### src/rtl/sync_fifo_prog.sv
// rtl/sync_fifo_prog.sv - synchronous FIFO with programmable levels, FWFT option, sticky errors; optional SYNC_FIFO_PROG_PEAK_EN high-watermark
module sync_fifo_prog #(
  parameter int WIDTH = 32,
  parameter int DEPTH = 32,
  parameter int FWFT  = 0,
  parameter int CW    = $clog2(DEPTH + 1)
) (
  input  logic             clk,
  input  logic             rst,
  input  logic             wr_en,
  input  logic [WIDTH-1:0] din,
  input  logic             rd_en,
  output logic [WIDTH-1:0] dout,
  output logic             dout_valid,
  input  logic [CW-1:0]    af_level,
  input  logic [CW-1:0]    ae_level,
  output logic [CW-1:0]    count,
  output logic             full,
  output logic             empty,
  output logic             almost_full,
  output logic             almost_empty,
  output logic             overflow,
  output logic             underflow,
  input  logic             err_clr
`ifdef SYNC_FIFO_PROG_PEAK_EN
  ,
  output logic [CW-1:0]    peak_count
`endif
);

  localparam int AW = $clog2(DEPTH);

  logic [WIDTH-1:0] mem [DEPTH];
  logic [AW-1:0]    wr_ptr;
  logic [AW-1:0]    rd_ptr;
  logic             wr_acc;
  logic             rd_acc;
  logic [CW-1:0]    count_nx;

  assign full         = (count == CW'(DEPTH));
  assign empty        = (count == '0);
  assign almost_full  = (count >= af_level);
  assign almost_empty = (count <= ae_level);
  assign wr_acc       = wr_en && !full;
  assign rd_acc       = rd_en && !empty;

  // Occupancy after this edge: simultaneous accepted read and write cancel out
  always_comb begin
    count_nx = count;
    if (wr_acc && !rd_acc) begin
      count_nx = count + CW'(1);
    end else if (rd_acc && !wr_acc) begin
      count_nx = count - CW'(1);
    end
  end

  // Pointers and occupancy counter; pointers wrap naturally at DEPTH
  always_ff @(posedge clk) begin
    if (rst) begin
      wr_ptr <= '0;
      rd_ptr <= '0;
      count  <= '0;
    end else begin
      if (wr_acc) wr_ptr <= wr_ptr + AW'(1);
      if (rd_acc) rd_ptr <= rd_ptr + AW'(1);
      count <= count_nx;
    end
  end

  // Storage array, intentionally not reset
  always_ff @(posedge clk) begin
    if (!rst && wr_acc) begin
      mem[wr_ptr] <= din;
    end
  end

  // Sticky error flags; a fresh error takes priority over the clear
  always_ff @(posedge clk) begin
    if (rst) begin
      overflow  <= 1'b0;
      underflow <= 1'b0;
    end else begin
      if (wr_en && full)       overflow <= 1'b1;
      else if (err_clr)        overflow <= 1'b0;
      if (rd_en && empty)      underflow <= 1'b1;
      else if (err_clr)        underflow <= 1'b0;
    end
  end

  generate
    if (FWFT != 0) begin : g_fwft
      assign dout       = mem[rd_ptr];
      assign dout_valid = !empty;
    end else begin : g_std
      // Registered read port: word and its valid strobe appear the cycle after the pop
      always_ff @(posedge clk) begin
        if (rst) begin
          dout       <= '0;
          dout_valid <= 1'b0;
        end else begin
          dout_valid <= rd_acc;
          if (rd_acc) dout <= mem[rd_ptr];
        end
      end
    end
  endgenerate

`ifdef SYNC_FIFO_PROG_PEAK_EN
  // High-watermark of occupancy; a new peak in the clearing cycle is still captured
  always_ff @(posedge clk) begin
    if (rst) begin
      peak_count <= '0;
    end else if (count_nx > peak_count) begin
      peak_count <= count_nx;
    end else if (err_clr) begin
      peak_count <= '0;
    end
  end
`endif

endmodule

### config.mk
export PLATFORM = ihp-sg13g2
export DESIGN_NAME = sync_fifo_prog
export DESIGN_NICKNAME = d
export VERILOG_FILES = /design/src/rtl/sync_fifo_prog.sv
export SDC_FILE = /design/constraint.sdc
export NUM_CORES = 1
export LEC_CHECK = 0
export BUFFER_PORTS_ARGS = -buffer_cell sg13g2_buf_4
export CORE_MARGIN = 20
export CORE_UTILIZATION = 45
export CTS_BUF_LIST = sg13g2_buf_8
export DETAILED_ROUTE_END_ITERATION = 10
export GPL_ROUTABILITY_DRIVEN = 0
export PLACE_DENSITY = 0.72
export SLEW_MARGIN = 20
export SYNTH_ARGS = -nofsm -noshare
export SYNTH_HDL_FRONTEND = slang
export SYNTH_SLANG_ARGS = --single-unit
### constraint.sdc
create_clock -name clk -period 3.1 [get_ports clk]
set_input_delay 0.465 -clock clk [delete_from_list [all_inputs] [get_ports clk]]
set_output_delay 0.465 -clock clk [all_outputs]
set_load 0.01 [all_outputs]
## Word-level counts from Yosys, hierarchy flattened

Memory sizes are Yosys's and may differ from the RTL's. A register that Yosys moved wholly into a read port is not among the register bits.
Cells that the tools add are included.

| storage, ports and cells | value |
|---|---|
| input bits | 49 |
| memories | 1 |
| logic and storage cells | 37 |
| bits in writable memories | 1024 |
| flip-flop bits (word level) | 19 |

Memory list:

| memory | depth | bits a word | rd ports | clocked after Yosys merged registers in | wr ports | line | source |
|---|---|---|---|---|---|---|---|
| mem | 32 | 32 | 1 | 1 | 1 | 33 | `logic [WIDTH-1:0] mem [DEPTH];` |

| cells by class | value |
|---|---|
| equality and inequality tests | 1 |
| mux-type cells | 7 |
| $lt $le $gt $ge | 2 |
| add/sub/neg operators | 4 |
| reduce and logical (&&, ||, !) cells | 16 |

Operator list:

| kind | number |
|---|---|
| $mux W6 | 2 |
| $add A5 B1 Y5 const B | 2 |
| $logic_and A1 B1 Y1 | 7 |
| $add A6 B1 Y6 const B | 1 |
| $eq A6 B6 Y1 const B | 1 |
| $ge A6 B6 Y1 | 1 |
| $le A6 B6 Y1 | 1 |
| $logic_not A6 Y1 | 1 |
| $reduce_bool A2 Y1 | 3 |
| $sub A6 B1 Y6 const B | 1 |
| $logic_not A1 Y1 | 5 |
| $mux W1 | 5 |

## Logic depth before layout (Yosys ltp)

| depth | value |
|---|---|
| depth in word-level cells | 7 |
| gate-level depth with buffers | 12 |
| mapped depth without buffers | 7 |

## Least setup slack after synthesis

OpenSTA, ideal clock, no wires.

| path | value |
|---|---|
| path type | input to output |
| start | input port af_level[0] |
| end | output port almost_full |
| stages | 6 |
| arrival time | 1.137 ns |
| buffers on the path | 0 |
| data required time | 2.635 ns |
| path slack | 1.498 ns |
| cells stage by stage | nor2b_1 > a221oi_1 > o21ai_1 > a221oi_1 > nor2_1 > nor3_1 |

| between the ends | value |
|---|---|
| longest elaborated chain between the ends | 1 |

Ends and longest elaborated chain:

| what | line | source |
|---|---|---|
| start, declared | 15 | `input logic [CW-1:0] af_level,` |
| $ge A6 B6 Y1 | 42 | `assign almost_full = (count >= af_level);` |
| end, declared | 20 | `output logic almost_full,` |

No other way between the ends.

==> metrics.txt <==
Hold Path Stages=2; Setup CP Type=register to register; data required time at the worst endpoint=3.44 ns; Worst Reg-to-Reg Cells=10; cells resized by post-CTS repair=0; dominant synthesized flop cell=dfrbpq_1; WL Metal3=91.42 mm; hpwl dp=141.4 mm; drt total wl=189.1 mm; routed vias/inst=6.098; vias=31130; Worst Skew=0.02371 ns; Initial Utilization=45.35%; crit path time final=2.572 ns; Critical Path, Cell by Cell=buf_1 -> buf_2 -> buf_1 -> buf_1 -> buf_1 -> mux4_1 -> nand2_1 -> a21oi_1 -> nor3_1 -> a21oi_1; HP Start=din[11]; Critical Path Slowest Stage Cell=buf_1; DR WL Metal4=5.038 mm; RSZ-0062 raised after global routing=no; grt total ovfl=0; synth warn=1; Hold Buf Count CTS=0; Worst-path clk slew=0.03 ns; Initial DRC Count=1476; WL Metal2=92.62 mm; core box area=0.2071 sq mm; Inst Count DP=4912; max-cap viol count=0; Power Dens Cells=315.7 mW/mm^2; endpoints failing hold=0; Die Span Y=496.8 um; clk sinks=1075; number of global-route vias before repair=33270; failing checks=fanout limit; CP endpoint kind=register; synthesis-to-layout area growth=11.83%; cell mode on critical path=buf_1; reg2reg end=dout[15]; Post-CTS Setup Repair Bufs=0; max-fanout violation count=1; post-route ant nets=0; routed length per instance=37.04 um; status=finished, violations left; Min-Delay Endpoint=mem[28][11]; CP max stage delay=0.32 ns; R2R Setup Slk=0.53 ns; sequential share of the synthesized area=56.09%; share of layout cells above drive strength 1=7.148%; Mean Syn Cell Area=25.68 sq um; synthesized flop and latch total=1075; launch point of the worst reg-to-reg path=rd_ptr[1]; row cnt=120; CTS max path bufs=4; setup TNS=0 ns; leak pwr=7005 nW; most frequent cells in the layout=dfrbpq_1 (1075), tiehi (1075), mux2_1 (1073), buf_1 (445), buf_8 (191); TAP cells=0; worst-path fanout max=8; die width=496.8 um; crit path launch type=register; Cell variety after synth=36; post-layout util=50.71%; Total GRT Usage=9.730%; CTS buffer count=184; VDD IR max=10040 uV; first-pass GRT wire length=271.7 mm; IO Pins=94; ant diodes=0; Slew HR=69.90%; H-tree Lvls=5; DR pass1 iterations=5; Port Buffer Count=93; final setup fails=0; die area=0.2468 sq mm; CTS root buffer=buf_8; CTS tree=done; worst hold path class=primary input to register; ranking of synthesized cells by area=dfrbpq_1 (56%), mux2_1 (21%), mux4_1 (7.3%), buf_8 (2.8%), nand2b_1 (1.6%); fin crit share=82.97%; Synth Instances=3656; Max Fclk=388.8 MHz; Worst-Skew Late Latency=0.47 ns; fin nets=5147; cell taking the most area after synthesis=dfrbpq_1; cell area after synthesis=0.09389 sq mm; DRC viols=0; fin cells=5106; initial antenna violation count=0; WP data arrival=2.91 ns; max-slew violations=0; Tightest Pin Transition=0.7546 ns; Synth top area share=56.09%; pin count of the biggest net entering global routing=17; PnR worst setup slack=0.5278 ns; Placement Setup Slack=0.5172 ns
stage by stage:
stage          hold WS [ns]  instance area [sq um]  total power [mW]
2_1_floorplan        0.2967                 101700             23.98
3_3_place_gp         0.3062                 100500             25.11
3_5_place_dp         0.3076                 100500             25.16
4_1_cts              0.1217                 105000             33.13
5_1_grt              0.1097                 105000             34.03
6_report             0.2037                 105000             33.15
power breakdown:
part,internal (mW),switching (mW)
clock network,4.55,3.60
registers,19.9,0.373
logic,2.59,2.14
how the worst max path moves through the flow:
stage                     start     endpoint  slack [ns]  depth (start not counted)
detailed placement    rd_ptr[1]     dout[15]        0.52                         10
global route          rd_ptr[1]     dout[15]        0.39                         10
CTS                   rd_ptr[1]     dout[15]        0.52                         10
floorplan           af_level[0]  almost_full        1.50                          6
finish                rd_ptr[1]     dout[15]        0.53                         10
global placement      rd_ptr[1]     dout[15]        0.50                         10
state kept, by name (all words and copies together), names as in the netlist:
signal	cells
wr_ptr	5
dout_valid	1
underflow	1
mem	1024
rd_ptr	5
overflow	1
dout	32
count	6
layer usage:
metal	share of wire (%)	vias up	GRT usage (%)
Metal1	-	16010	-
Metal4	2.7	7	0.3270
Metal2	49	14540	21.79
Metal5	0.035	-	0
Metal3	48	576	17.19
cell families (layout without fill, tap and decap cells):
| family | after synthesis | count (layout) | synth area share [%] |
|---|---|---|---|
| multiplexers | 1254 | 1254 | 28.08 |
| flip-flops | 1075 | 1075 | 56.09 |
| AND/OR/NAND/NOR | 523 | 523 | 4.866 |
| buffers and inverters | 449 | 825 | 7.071 |
| AO/OA/AOI/OAI | 343 | 343 | 3.716 |
| XOR/XNOR | 11 | 11 | 0.1701 |
| other | 1 | 1075 | 0.007730 |
Yosys cell counts (26+ instances only):
cell      number
a21oi_1       78
a221oi_1      47
a22oi_1       40
buf_1        170
buf_16        29
buf_2         62
buf_4         53
buf_8        111
dfrbpq_1    1075
mux2_1      1073
mux4_1       181
nand2_1      106
nand2b_1     167
nand3_1       84
nor2_1        58
nor2b_1       26
o21ai_1      164
critical path: cells and delay by family, from the launching register on:
family | cells | cell delay (ns)
buffers and inverters | 5 | 1.25
muxes | 1 | 0.30
and+or+nand+nor | 2 | 0.33
AOI/OAI and AO/OA | 2 | 0.31
DFF | 1 | 0.25
area by class of cell:
type / instances / area, sq um
Clock buffer: 191 / 4505
Clock inverter: 3 / 19.96
Fill cell: 10930 / 102100
Inverter: 24 / 139.7
Multi-Input combinational cell: 2131 / 34580
Sequential cell: 1075 / 52660
Tie cell: 1075 / 7802
Timing Repair Buffer: 607 / 5287
(Power assumes the default switching activity.)
